===== src/rtl/smart_scales_session.sv =====
// Weigh-in session controller: collects SAMPLES stable load-cell samples, averages them and
// classifies BMI without a divider. Define SMART_SCALES_HISTORY_EN to add the per-user trend table.
module smart_scales_session #(
  parameter int  USERS    = 4,
  parameter int  SAMPLES  = 4,
  parameter int  WEIGHT_W = 9,
  parameter int  HEIGHT_W = 8,
  parameter int  STAB_TOL = 2,
  parameter int  TIMEOUT  = 1000,
  localparam int UID_W    = (USERS > 1) ? $clog2(USERS) : 1
) (
  input  logic                clk,
  input  logic                rst_n,
  input  logic                start,
  input  logic [UID_W-1:0]    user_id,
  input  logic [HEIGHT_W-1:0] height,
  input  logic                s_valid,
  output logic                s_ready,
  input  logic [WEIGHT_W-1:0] s_weight,
  output logic                r_valid,
  input  logic                r_ready,
  output logic [UID_W-1:0]    r_user,
  output logic [WEIGHT_W-1:0] r_weight,
  output logic                r_under,
  output logic                r_normal,
  output logic                r_over,
  output logic                r_timeout,
  output logic [1:0]          r_trend,
  output logic                busy
);

  localparam int LOG2S = $clog2(SAMPLES);
  localparam int ACC_W = WEIGHT_W + LOG2S;
  localparam int CNT_W = LOG2S + 1;
  localparam int TMO_W = (TIMEOUT > 1) ? $clog2(TIMEOUT) : 1;
  localparam int HSQ_W = 2 * HEIGHT_W;
  localparam int CMP_W = (WEIGHT_W + 17 > HSQ_W + 8) ? WEIGHT_W + 17 : HSQ_W + 8;

  typedef enum logic [2:0] {S_IDLE, S_ACQ, S_CALC1, S_CALC2, S_OUT} state_t;

  state_t              r_state, w_next;
  logic [UID_W-1:0]    r_uid;
  logic [HEIGHT_W-1:0] r_height;
  logic [ACC_W-1:0]    r_acc;
  logic [CNT_W-1:0]    r_cnt;
  logic [TMO_W-1:0]    r_tmo;
  logic [WEIGHT_W-1:0] r_prev;
  logic [WEIGHT_W-1:0] r_avg;
  logic [HSQ_W-1:0]    r_hsq;

  logic                w_hs, w_stable, w_done, w_tmo;
  logic [WEIGHT_W-1:0] w_diff;
  logic [CMP_W-1:0]    w_avg_1e5, w_avg_400, w_hsq_185, w_hsq;
  logic                w_under, w_over;
  logic [1:0]          w_trend;

  assign s_ready  = (r_state == S_ACQ);
  assign busy     = (r_state != S_IDLE);

  assign w_hs     = s_valid && s_ready;
  assign w_diff   = (s_weight >= r_prev) ? (s_weight - r_prev) : (r_prev - s_weight);
  assign w_stable = (r_cnt == '0) || (w_diff <= WEIGHT_W'(STAB_TOL));
  assign w_done   = w_hs && w_stable && (r_cnt == CNT_W'(SAMPLES - 1));
  // A completing handshake in the last allowed cycle beats the timeout.
  assign w_tmo    = (r_tmo == TMO_W'(TIMEOUT - 1)) && !w_done;

  // BMI thresholds rearranged as cross-multiplications at full width.
  assign w_avg_1e5 = CMP_W'(r_avg) * CMP_W'(100000);
  assign w_avg_400 = CMP_W'(r_avg) * CMP_W'(400);
  assign w_hsq_185 = CMP_W'(r_hsq) * CMP_W'(185);
  assign w_hsq     = CMP_W'(r_hsq);
  assign w_under   = (w_avg_1e5 < w_hsq_185);
  assign w_over    = (w_avg_400 >= w_hsq);

  // NOTE: sequential state uses non-blocking (<=) so every register samples pre-edge values.
  always_ff @(posedge clk or negedge rst_n) begin
    if (!rst_n) r_state <= S_IDLE;
    else        r_state <= w_next;
  end

  // NOTE: w_next gets a default before the case so no path leaves it unassigned (no latch).
  always_comb begin
    w_next = r_state;
    case (r_state)
      S_IDLE:  if (start && (height != '0)) w_next = S_ACQ;
      S_ACQ: begin
        if (w_done)     w_next = S_CALC1;
        else if (w_tmo) w_next = S_OUT;
      end
      S_CALC1: w_next = S_CALC2;
      S_CALC2: w_next = S_OUT;
      S_OUT:   if (r_ready) w_next = S_IDLE;
      default: w_next = S_IDLE;
    endcase
  end

  always_ff @(posedge clk or negedge rst_n) begin
    if (!rst_n) begin
      r_uid     <= '0;
      r_height  <= '0;
      r_acc     <= '0;
      r_cnt     <= '0;
      r_tmo     <= '0;
      r_prev    <= '0;
      r_avg     <= '0;
      r_hsq     <= '0;
      r_valid   <= 1'b0;
      r_user    <= '0;
      r_weight  <= '0;
      r_under   <= 1'b0;
      r_normal  <= 1'b0;
      r_over    <= 1'b0;
      r_timeout <= 1'b0;
      r_trend   <= 2'b00;
    end else begin
      case (r_state)
        S_IDLE: begin
          if (start && (height != '0)) begin
            r_uid    <= user_id;
            r_height <= height;
            r_acc    <= '0;
            r_cnt    <= '0;
            r_tmo    <= '0;
          end
        end
        S_ACQ: begin
          r_tmo <= r_tmo + TMO_W'(1);
          if (w_hs) begin
            r_prev <= s_weight;
            if (w_stable) begin
              r_acc <= r_acc + ACC_W'(s_weight);
              r_cnt <= r_cnt + CNT_W'(1);
            end else begin
              r_acc <= ACC_W'(s_weight);
              r_cnt <= CNT_W'(1);
            end
          end
          if (w_tmo) begin
            r_valid   <= 1'b1;
            r_user    <= r_uid;
            r_weight  <= '0;
            r_under   <= 1'b0;
            r_normal  <= 1'b0;
            r_over    <= 1'b0;
            r_timeout <= 1'b1;
            r_trend   <= 2'b00;
          end
        end
        S_CALC1: begin
          r_avg <= WEIGHT_W'(r_acc >> LOG2S);
          r_hsq <= HSQ_W'(r_height) * HSQ_W'(r_height);
        end
        S_CALC2: begin
          r_valid   <= 1'b1;
          r_user    <= r_uid;
          r_weight  <= r_avg;
          r_under   <= w_under;
          r_normal  <= !w_under && !w_over;
          r_over    <= w_over;
          r_timeout <= 1'b0;
          r_trend   <= w_trend;
        end
        S_OUT: if (r_ready) r_valid <= 1'b0;
        default: ;
      endcase
    end
  end

`ifdef SMART_SCALES_HISTORY_EN
  logic [WEIGHT_W-1:0] r_hist_w [USERS];
  logic [USERS-1:0]    r_hist_v;
  logic                w_hist_wr;

  assign w_hist_wr = r_valid && r_ready && !r_timeout;

  always_ff @(posedge clk or negedge rst_n) begin
    if (!rst_n)         r_hist_v         <= '0;
    else if (w_hist_wr) r_hist_v[r_user] <= 1'b1;
  end

  // NOTE: the weight array has no reset; r_hist_v qualifies every read.
  always_ff @(posedge clk) begin
    if (w_hist_wr) r_hist_w[r_user] <= r_weight;
  end

  always_comb begin
    w_trend = 2'b00;
    if (r_hist_v[r_uid]) begin
      if (r_avg > r_hist_w[r_uid])      w_trend = 2'b01;
      else if (r_avg < r_hist_w[r_uid]) w_trend = 2'b10;
      else                              w_trend = 2'b11;
    end
  end
`else
  assign w_trend = 2'b00;
`endif

endmodule


===== config.mk =====
export PLATFORM = asap7
export DESIGN_NAME = smart_scales_session
export DESIGN_NICKNAME = d
export VERILOG_FILES = /design/src/rtl/smart_scales_session.sv
export SDC_FILE = /design/constraint.sdc
export NUM_CORES = 1
export LEC_CHECK = 0
export ABC_AREA = 0
export ABC_CLOCK_PERIOD_IN_PS = 1420
export BUFFER_PORTS_ARGS = -buffer_cell BUFx3_ASAP7_75t_R
export CAP_MARGIN = 20
export CORE_ASPECT_RATIO = 1.4
export CORE_MARGIN = 1
export CORE_UTILIZATION = 43
export CORNER = TC
export DETAILED_ROUTE_END_ITERATION = 10
export PLACE_DENSITY = 0.68
export SLEW_MARGIN = 20
export SYNTH_ARGS = -nofsm -noshare
export SYNTH_HDL_FRONTEND = slang
export SYNTH_SLANG_ARGS = --single-unit

===== constraint.sdc =====
# times in ps, capacitances in fF
create_clock -name clk -period 1420 [get_ports clk]
set_input_delay 71 -clock clk [delete_from_list [all_inputs] [get_ports clk]]
set_output_delay 71 -clock clk [all_outputs]
set_load 2 [all_outputs]

==> flow_metrics.py, run 1 <==
metrics = {
    "logic_synthesis": {
        "yosys.area.top_type": "DFFASRHQNx1",
        "syn_inst": 1446,
        "synthTopCellsByArea": "DFFASRHQNx1 (18%), XNOR2x2 (9.4%), FAx1 (8.3%), XOR2x2 (6.0%), AO21x1 (4.8%)",
        "synthArstFlopShare_pct": 100.0,
        "synth_most_common_cell": "INVx1",
        "ys_seq_area_share_pct": 18.12,
        "yosys-top-cells-count": "INVx1 (152), XNOR2x2 (105), AO21x1 (99)",
        "synth.avg_cell_area_um2": 0.1244,
        "yosysWarningCount": 1,
        "synth_seq_cells": 86,
        "ys_types": 44,
        "synth_ff_type": "DFFASRHQNx1",
        "synthesis.area_um2": 179.9,
        "synth.top_cell.area_share_pct": 18.12,
    },
    "global_route": {
        "globalRoutem4Util_pct": 1.190,
        "grt_max_degree": 62,
        "grt_use_m2_pct": 18.09,
        "overflow": 0,
        "grt-busiest-layer": "M3",
        "grt_pass1_wl_mm": 5.800,
        "grt_util_m3_pct": 21.01,
        "grt_pass1_vias": 11700,
        "gr-usage-all-layers_pct": 8.799,
    },
    "routing": {
        "routedWlPerCell_um": 2.144,
        "wl_m3_mm": 2.100,
        "via_count": 12710,
        "initialDrtViolationCount": 316,
        "routed_via_density": 7.586,
        "wl_m4_um": 209,
        "wl_m2_mm": 1.221,
        "ant_nets": 0,
        "drc": 0,
        "wirelength_mm": 3.594,
        "drtPass1Iterations": 4,
    },
    "clocking": {
        "cts_root_buffer": "BUFx8",
        "holdBufCountCts": 0,
        "h-tree-depth": 3,
        "clk_latency_ps": 57,
        "cts_max_path_buffers": 2,
        "numCtsBuffers": 9,
        "clk_pin_slew_ps": 19,
        "cts_setup_buffers": 0,
        "cts_tree": "done",
        "cts.sinks": 86,
        "cts-resized-gates": 0,
    },
    "timing": {
        "final.setup_skew_ps": 3.559,
        "whs_ps": 21.33,
        "setup_viol": 0,
        "finalMaxSlewViolations": 0,
        "worstMarginPinSlew_ps": 233.6,
        "fin_setup_tns_ps": 0,
        "finalCritPeriodShare_pct": 63.05,
        "rsz0062_at_grt": "no",
        "hold_violations": 0,
        "slew_headroom_pct": 26.99,
        "setup_slack_ps": 524.7,
        "fmax_ghz": 1.117,
        "min_period_ps": 895.3,
    },
    "layout": {
        "final_nets": 1590,
        "area_growth_syn_to_layout_pct": 4.464,
        "multi_input_area_um2": 133.4,
        "nFillCells": 2111,
        "diodes": 0,
        "regArea_um2": 32.60,
        "drive_gt1_share_pct": 36.58,
    },
    "placed_design": {
        "portBuffers": 41,
        "pre_cts_ws_ps": 533.1,
        "finalWeightedCongestion": 0.6035,
        "place_hpwl_mm": 2.819,
    },
    "floorplanning": {
        "die_x_um": 19.29,
        "row_count": 89,
        "die-area_um2": 505.4,
        "top_level_ports": 44,
        "core_area_um2": 413.9,
        "die_h_um": 26.20,
        "start_util_pct": 43.47,
    },
    "setup_path": {
        "critPathKind": "reg -> reg",
        "arrival_ps": 932,
        "critPathMaxFanout": 15,
        "cp-start-kind": "flip-flop",
        "worst_ep_required_time_ps": 1457,
        "cp-end-kind": "flip-flop",
    },
    "run": {
        "cap_violations": 0,
    },
    "power_and_ir_drop": {
        "total_power_uw": 627.0,
        "irDropWorstVdd_mv": 0.9505,
        "power_density_nw_per_um2": 3336,
        "p_leak_nw": 170.5,
    },
    "hold_path": {
        "hold_path.class": "in -> async",
    },
    "status": {
        "outcome": "completed",
    },
}
==> per-layer routing <==
layer	vias to the layer above	share of wire (%)
M3	538	58
M1	4785	-
M6	0	0.11
M7	-	0
M5	3	1.6
M2	7350	34
M4	38	5.8
==> cell families (layout without fill, tap and decap cells) <==
| logic type | count (synthesis) | count (layout) | synth area share, % |
|---|---|---|---|
| compound gates | 351 | 351 | 23.13 |
| xor+xnor | 172 | 172 | 15.33 |
| fa+ha+maj | 136 | 136 | 12.88 |
| buf+inv | 246 | 212 | 7.714 |
| flops | 86 | 86 | 18.12 |
| other cells | 2 | 88 | 0.04862 |
| simple gates | 453 | 453 | 22.79 |
==> flip-flops by register name, summed over array words and instances, names as in the netlist, 2 cells and up <==
signal	count
r_cnt	3
r_prev	9
r_hsq	15
r_uid	2
r_user	2
r_tmo	10
r_avg	9
r_acc	11
r_state	3
r_height	8
r_weight	9
==> final cells by class <==
class	instances	share of cell area [%]
Tap cell	178	2.761
Clock inverter	5	0.2560
Tie cell	88	2.048
Timing Repair Buffer	44	2.048
Clock buffer	11	1.055
Multi-Input combinational cell	1112	70.95
Sequential cell	86	17.34
Inverter	152	3.537
==> where the power goes <==
group	internal, mW	leakage [nW]	switching (mW)	total (mW)
clock	0.0295	3.35	0.0287	0.0582
combinational	0.224	154	0.223	0.446
sequential	0.0801	13.3	0.0423	0.122
==> critical path: stages (launching register included) <==
cell	delay (ps)
DFFASRHQNx1	111
INVx1	53
FAx1	80
FAx1	79
FAx1	98
FAx1	115
AO22x1	41
AO32x1	30
AOI21x1	13
OA211x2	45
OA31x2	26
OA221x2	33
OA221x2	33
OA211x2	31
OA211x2	31
AO221x1	35
OAI22x1	18
==> through the flow <==
step	cells	cell area, um^2	utilization, %
CTS	1676	188.0	45.41
detailed placement	1660	185.5	44.81
floorplan	1532	183.7	-
global placement	1660	185.5	44.81
finish	1676	188.0	45.41
global route	1676	188.0	45.41
==> cell usage in the layout (no fill, tap or decap), types with 11 or more instances in the layout <==
| cell type | Yosys | layout |
|---|---|---|
| MAJx2 | 63 | 63 |
| OR3x1 | 78 | 78 |
| XOR2x2 | 67 | 67 |
| OR4x1 | 25 | 25 |
| INVx1 | 152 | 152 |
| TIEHIx1 | 1 | 86 |
| AO32x1 | 18 | 18 |
| NOR2x1 | 70 | 70 |
| OA211x2 | 21 | 21 |
| XNOR2x2 | 105 | 105 |
| FAx1 | 73 | 73 |
| AO22x1 | 11 | 11 |
| AOI21x1 | 23 | 23 |
| AND4x1 | 15 | 15 |
| OAI22x1 | 11 | 11 |
| DFFASRHQNx1 | 86 | 86 |
| OA21x2 | 71 | 71 |
| NAND2x1 | 77 | 77 |
| AND3x1 | 52 | 52 |
| AND2x2 | 61 | 61 |
| BUFx3 | 1 | 44 |
| AO221x1 | 15 | 15 |
| OR2x2 | 60 | 60 |
| OAI21x1 | 25 | 25 |
| AO21x1 | 99 | 99 |
==> worst paths after layout <==
check	startpoint	endpoint	slack (ps)	cells after the start
setup reg to reg	r_hsq[3]	r_under	525	16
min in group clk	user_id[1]	r_uid[1]	31	2
setup / recovery	r_hsq[3]	r_under	525	16
hold reg to reg	r_valid	r_valid	58	1
max in group asynchronous	rst_n	r_tmo[6]	1260	2
hold / removal	rst_n	r_under	21	1
Note: power is estimated with default switching activity, not from simulation.
==> inputs of run 2 (changes only) <==
ABC_CLOCK_PERIOD_IN_PS = 900   (was 1420)
clock period = 900 ps   (was 1420 ps; I/O delays follow)
==> flow_metrics.py, run 2 (synthesis results as in run 1) <==
metrics = {
    "timing": {
        "fin_setup_tns_ps": 0,
        "worstMarginPinSlew_ps": 228.1,
        "setup_viol": 0,
        "min_period_ps": 821.3,
        "finalCritPeriodShare_pct": 91.26,
        "slew_headroom_pct": 28.71,
        "fmax_ghz": 1.218,
        "final.setup_skew_ps": 4.120,
        "hold_violations": 0,
        "setup_slack_ps": 78.65,
        "rsz0062_at_grt": "no",
        "finalMaxSlewViolations": 0,
    },
    "layout": {
        "layout_common_cells": "INVx1 (152), XNOR2x2 (105), AO21x1 (99)",
        "regMostFlops": "r_hsq",
        "drive_gt1_share_pct": 37.87,
        "layout_commonest_cell": "INVx1",
        "nFillCells": 2074,
        "diodes": 0,
        "postLayoutCellArea_um2": 190.9,
        "finish.utilization_pct": 46.12,
        "final_nets": 1621,
        "largest_register_ffs": 15,
        "reg_top3": "r_hsq: 15 flops, r_acc: 11 flops, r_tmo: 10 flops",
        "area_growth_syn_to_layout_pct": 6.093,
    },
    "clocking": {
        "cts_tree": "done",
        "h-tree-depth": 3,
        "cts_root_buffer": "BUFx8",
        "cts_setup_buffers": 0,
        "cts_max_path_buffers": 2,
        "clk_latency_ps": 58,
        "numCtsBuffers": 9,
        "clk_pin_slew_ps": 20,
        "cts.sinks": 86,
        "holdBufCountCts": 1,
        "cts-resized-gates": 0,
    },
    "floorplanning": {
        "row_count": 89,
        "top_level_ports": 44,
        "die_h_um": 26.20,
        "die_x_um": 19.29,
        "die-area_um2": 505.4,
        "start_util_pct": 43.47,
        "core_area_um2": 413.9,
    },
    "setup_path": {
        "arrival_ps": 872,
        "critPathMaxFanout": 14,
        "ff2ff_path_depth": 17,
        "regToRegEndpoint": "r_normal",
        "setup.worst_path.start": "r_hsq[8]",
        "worst_ep_required_time_ps": 951,
        "cp-end-kind": "flip-flop",
        "crit_end": "r_normal",
        "rrSetupSlack_ps": 79,
        "worstReg2RegStart": "r_hsq[8]",
        "critPathKind": "reg -> reg",
        "cp-start-kind": "flip-flop",
    },
    "routing": {
        "wirelength_mm": 3.601,
        "routed_via_density": 7.479,
        "drc": 0,
        "ant_nets": 0,
        "via_count": 12770,
        "routedWlPerCell_um": 2.110,
        "drtPass1Iterations": 4,
        "initialDrtViolationCount": 328,
    },
    "power_and_ir_drop": {
        "power_density_nw_per_um2": 5218,
        "intPower_uw": 530.4,
        "combPwrFrac_pct": 73.3,
        "irDropWorstVdd_mv": 1.776,
        "total_power_uw": 996.1,
        "sw_frac_of_total_pct": 46.74,
        "p_sw_uw": 465.6,
        "clkPwrFrac_pct": 9.0,
        "p_leak_nw": 176.5,
        "seq_power_share_pct": 17.7,
    },
    "global_route": {
        "grt_pass1_wl_mm": 5.848,
        "grt_pass1_vias": 11890,
        "overflow": 0,
        "grt_max_degree": 62,
        "gr-usage-all-layers_pct": 8.872,
    },
    "run": {
        "cap_violations": 0,
    },
    "status": {
        "outcome": "completed",
    },
    "placed_design": {
        "pre_cts_ws_ps": 78.18,
        "post_dp_cell_area_um2": 188.2,
        "portBuffers": 41,
        "place_hpwl_mm": 2.882,
        "finalWeightedCongestion": 0.5921,
    },
    "hold_path": {
        "hold_path.class": "in -> reg",
    },
}
run 2: power by group through the flow:
stage	Combinational, mW	Clock, mW	Sequential, mW
global route	0.764	0.0959	0.179
floorplan	0.687	0	0.158
CTS	0.731	0.0917	0.176
finish	0.730	0.0898	0.176
detailed placement	0.729	0	0.178
global placement	0.720	0	0.178
run 2: metal layers:
metal  vias to the layer above  wire length (um)  global-route usage, %
M7                           -                 0                      0
M6                           0                 0                      0
M5                           0                59                  1.757
M4                          33               237                  1.637
M3                         534              2136                  21.22
M2                        7352              1168                  17.82
M1                        4847                 -                      -
run 2: area by class of cell:
| cell class | instances | area, um^2 | area share, % |
|---|---|---|---|
| Multi-Input combinational cell | 1112 | 133.4 | 69.86 |
| Timing Repair Buffer | 75 | 6.605 | 3.460 |
| Sequential cell | 86 | 32.60 | 17.08 |
| Tie cell | 88 | 3.849 | 2.016 |
| Clock inverter | 5 | 0.6853 | 0.3590 |
| Tap cell | 178 | 5.190 | 2.719 |
| Inverter | 152 | 6.648 | 3.483 |
| Clock buffer | 11 | 1.954 | 1.023 |
run 2: worst min-delay path by stage:
stage               depth (start not counted)        from       end  slack, ps
CTS                                         2  user_id[1]  r_uid[1]          2
detailed placement                          1      r_over    r_over         58
global placement                            1     r_valid   r_valid         57
floorplan                                   0       rst_n  r_acc[0]         24
finish                                      2  user_id[0]  r_uid[0]          4
global route                                2  user_id[0]  r_uid[0]        0.5
run 2: critical path, cell delays in order, from the launching register on:
cell and delay, ps:
DFFASRHQNx1 108, OR3x1 46, INVx1 17, OR2x2 26, FAx1 55, FAx1 104
FAx1 113, AO22x1 40, AO32x1 29, AOI21x1 12, OA211x2 43, OA31x2 26
OA221x2 33, OA221x2 32, OA211x2 31, OA211x2 31, AO221x1 35, AO32x1 32
run 2: through the flow:
| stage | cells | hold WS (ps) |
|---|---|---|
| 5_1_grt | 1707 | 0.5211 |
| 6_report | 1707 | 4.431 |
| 4_1_cts | 1707 | 2.162 |
| 3_3_place_gp | 1690 | 57.22 |
| 2_1_floorplan | 1532 | 23.84 |
| 3_5_place_dp | 1690 | 57.82 |
==> inputs of run 3 (changes only) <==
==> constraint.sdc (replaced) <==
# times in ps, capacitances in fF
create_clock -name clk -period 900 [get_ports clk]
set_input_delay 180 -clock clk [delete_from_list [all_inputs] [get_ports clk]]
set_output_delay 180 -clock clk [all_outputs]
set_load 2 [all_outputs]
==> flow_metrics.py, run 3 (synthesis results as in run 1) <==
metrics = {
    "status": {
        "outcome": "completed",
    },
    "run": {
        "cap_violations": 0,
    },
    "clocking": {
        "clk_latency_ps": 59,
        "numCtsBuffers": 9,
        "cts_tree": "done",
        "cts_root_buffer": "BUFx8",
        "h-tree-depth": 3,
        "clk_pin_slew_ps": 20,
        "cts.sinks": 86,
        "cts-resized-gates": 0,
        "holdBufCountCts": 0,
        "cts_max_path_buffers": 2,
        "cts_setup_buffers": 0,
    },
    "routing": {
        "initialDrtViolationCount": 328,
        "drtPass1Iterations": 4,
        "ant_nets": 0,
        "drc": 0,
        "routedWlPerCell_um": 2.057,
        "via_count": 12720,
        "routed_via_density": 7.435,
        "wirelength_mm": 3.519,
    },
    "layout": {
        "layout_commonest_cell": "INVx1",
        "regMostFlops": "r_hsq",
        "area_growth_syn_to_layout_pct": 6.620,
        "largest_register_ffs": 15,
        "reg_top3": "r_hsq: 15 flops, r_acc: 11 flops, r_tmo: 10 flops",
        "final_nets": 1625,
        "diodes": 0,
        "drive_gt1_share_pct": 38.03,
        "layout_common_cells": "INVx1 (152), XNOR2x2 (105), AO21x1 (99)",
    },
    "setup_path": {
        "critPathMaxFanout": 6,
        "critPathKind": "reg -> reg",
        "arrival_ps": 886,
        "worst_ep_required_time_ps": 937,
        "rrSetupSlack_ps": 51,
        "cp-end-kind": "flip-flop",
        "cp-start-kind": "flip-flop",
    },
    "timing": {
        "slew_headroom_pct": 29.35,
        "rsz0062_at_grt": "no",
        "hold_violations": 0,
        "finalMaxSlewViolations": 0,
        "fin_setup_tns_ps": 0,
        "whs_ps": 58.10,
        "final.setup_skew_ps": 4.368,
        "min_period_ps": 849.5,
        "fmax_ghz": 1.177,
        "finalCritPeriodShare_pct": 94.39,
        "setup_viol": 0,
        "worstMarginPinSlew_ps": 226.1,
        "setup_slack_ps": 50.52,
    },
    "global_route": {
        "gr-usage-all-layers_pct": 8.697,
        "overflow": 0,
        "grt_max_degree": 72,
        "grt_pass1_wl_mm": 5.759,
        "grt_pass1_vias": 11880,
    },
    "power_and_ir_drop": {
        "irDropWorstVdd_mv": 1.685,
        "p_sw_uw": 467.9,
        "intPower_uw": 529.5,
        "clkPwrFrac_pct": 8.9,
        "p_leak_nw": 177.7,
        "power_density_nw_per_um2": 5200,
        "seq_power_share_pct": 17.3,
        "combPwrFrac_pct": 73.7,
        "sw_frac_of_total_pct": 46.90,
    },
    "floorplanning": {
        "die_x_um": 19.29,
        "row_count": 89,
        "core_area_um2": 413.9,
        "top_level_ports": 44,
        "die_h_um": 26.20,
        "start_util_pct": 43.47,
        "die-area_um2": 505.4,
    },
    "placed_design": {
        "portBuffers": 41,
        "finalWeightedCongestion": 0.5842,
        "pre_cts_ws_ps": 53.48,
        "place_hpwl_mm": 2.855,
    },
    "hold_path": {
        "hold_path.class": "reg -> reg",
    },
}
==> run 3: cell types whose count changed in the layout (fill, tap and decap cells not counted) <==
cell and change:
BUFx2 -1, BUFx16f +2, BUFx8 -1, BUFx3 +4, BUFx6f -1, INVx3 -1, INVx5 +1, CKINVDCx5p33 +1
==> run 3: layout make-up <==
type	count	area (um^2)
clock buffer	10	1.779
fill	2152	222.1
clock inverter	6	1.035
sequential	86	32.60
multi-input combinational	1112	133.4
timing repair buffer	79	7.377
inverter	152	6.648
tie	88	3.849
tap	178	5.190
==> run 3: worst paths after layout <==
path / to / cells past startpoint / from
worst max-delay path: r_under / 16 / r_hsq[3]
worst max register to register: r_under / 16 / r_hsq[3]
worst min register to register: r_over / 1 / r_over
max in group asynchronous: r_weight[4] / 4 / rst_n
min in group asynchronous: r_hsq[12] / 1 / rst_n
worst min-delay path: r_over / 1 / r_over
==> run 3: power by group through the flow <==
stage	logic (mW)	clock network (mW)	registers, mW
floorplan	0.687	0	0.158
global placement	0.727	0	0.175
detailed placement	0.733	0	0.175
CTS	0.735	0.0909	0.173
finish	0.736	0.0892	0.173
global route	0.771	0.0943	0.176
==> run 3: layer usage <==
layer / global-route usage [%] / up-vias / share of wire [%] / wire, um
M6: 0 / 2 / 0 / 0
M5: 1.741 / 2 / 1.9 / 66
M7: 0 / - / 0 / 0
M4: 1.222 / 34 / 5.7 / 201
M1: - / 4855 / - / -
M2: 17.66 / 7317 / 34 / 1187
M3: 20.93 / 511 / 59 / 2065
==> run 3: worst max-delay path, stage by stage (launching register included) <==
cell         delay, ps
DFFASRHQNx1         84
INVx1               40
FAx1                77
FAx1                80
FAx1                98
FAx1               112
AO22x1              41
AO32x1              29
AOI21x1             12
OA211x2             43
OA31x2              26
OA221x2             34
OA221x2             32
OA211x2             31
OA211x2             31
AO221x1             38
OAI22x1             18
==> run 3: through the flow <==
stage | power, mW | instances | util [%] | area, um^2
floorplan | 0.8454 | 1532 | - | 183.7
global placement | 0.9020 | 1693 | 45.51 | 188.4
detailed placement | 0.9085 | 1693 | 45.51 | 188.4
CTS | 0.9993 | 1709 | 46.19 | 191.2
global route | 1.041 | 1711 | 46.35 | 191.8
finish | 0.9975 | 1711 | 46.35 | 191.8
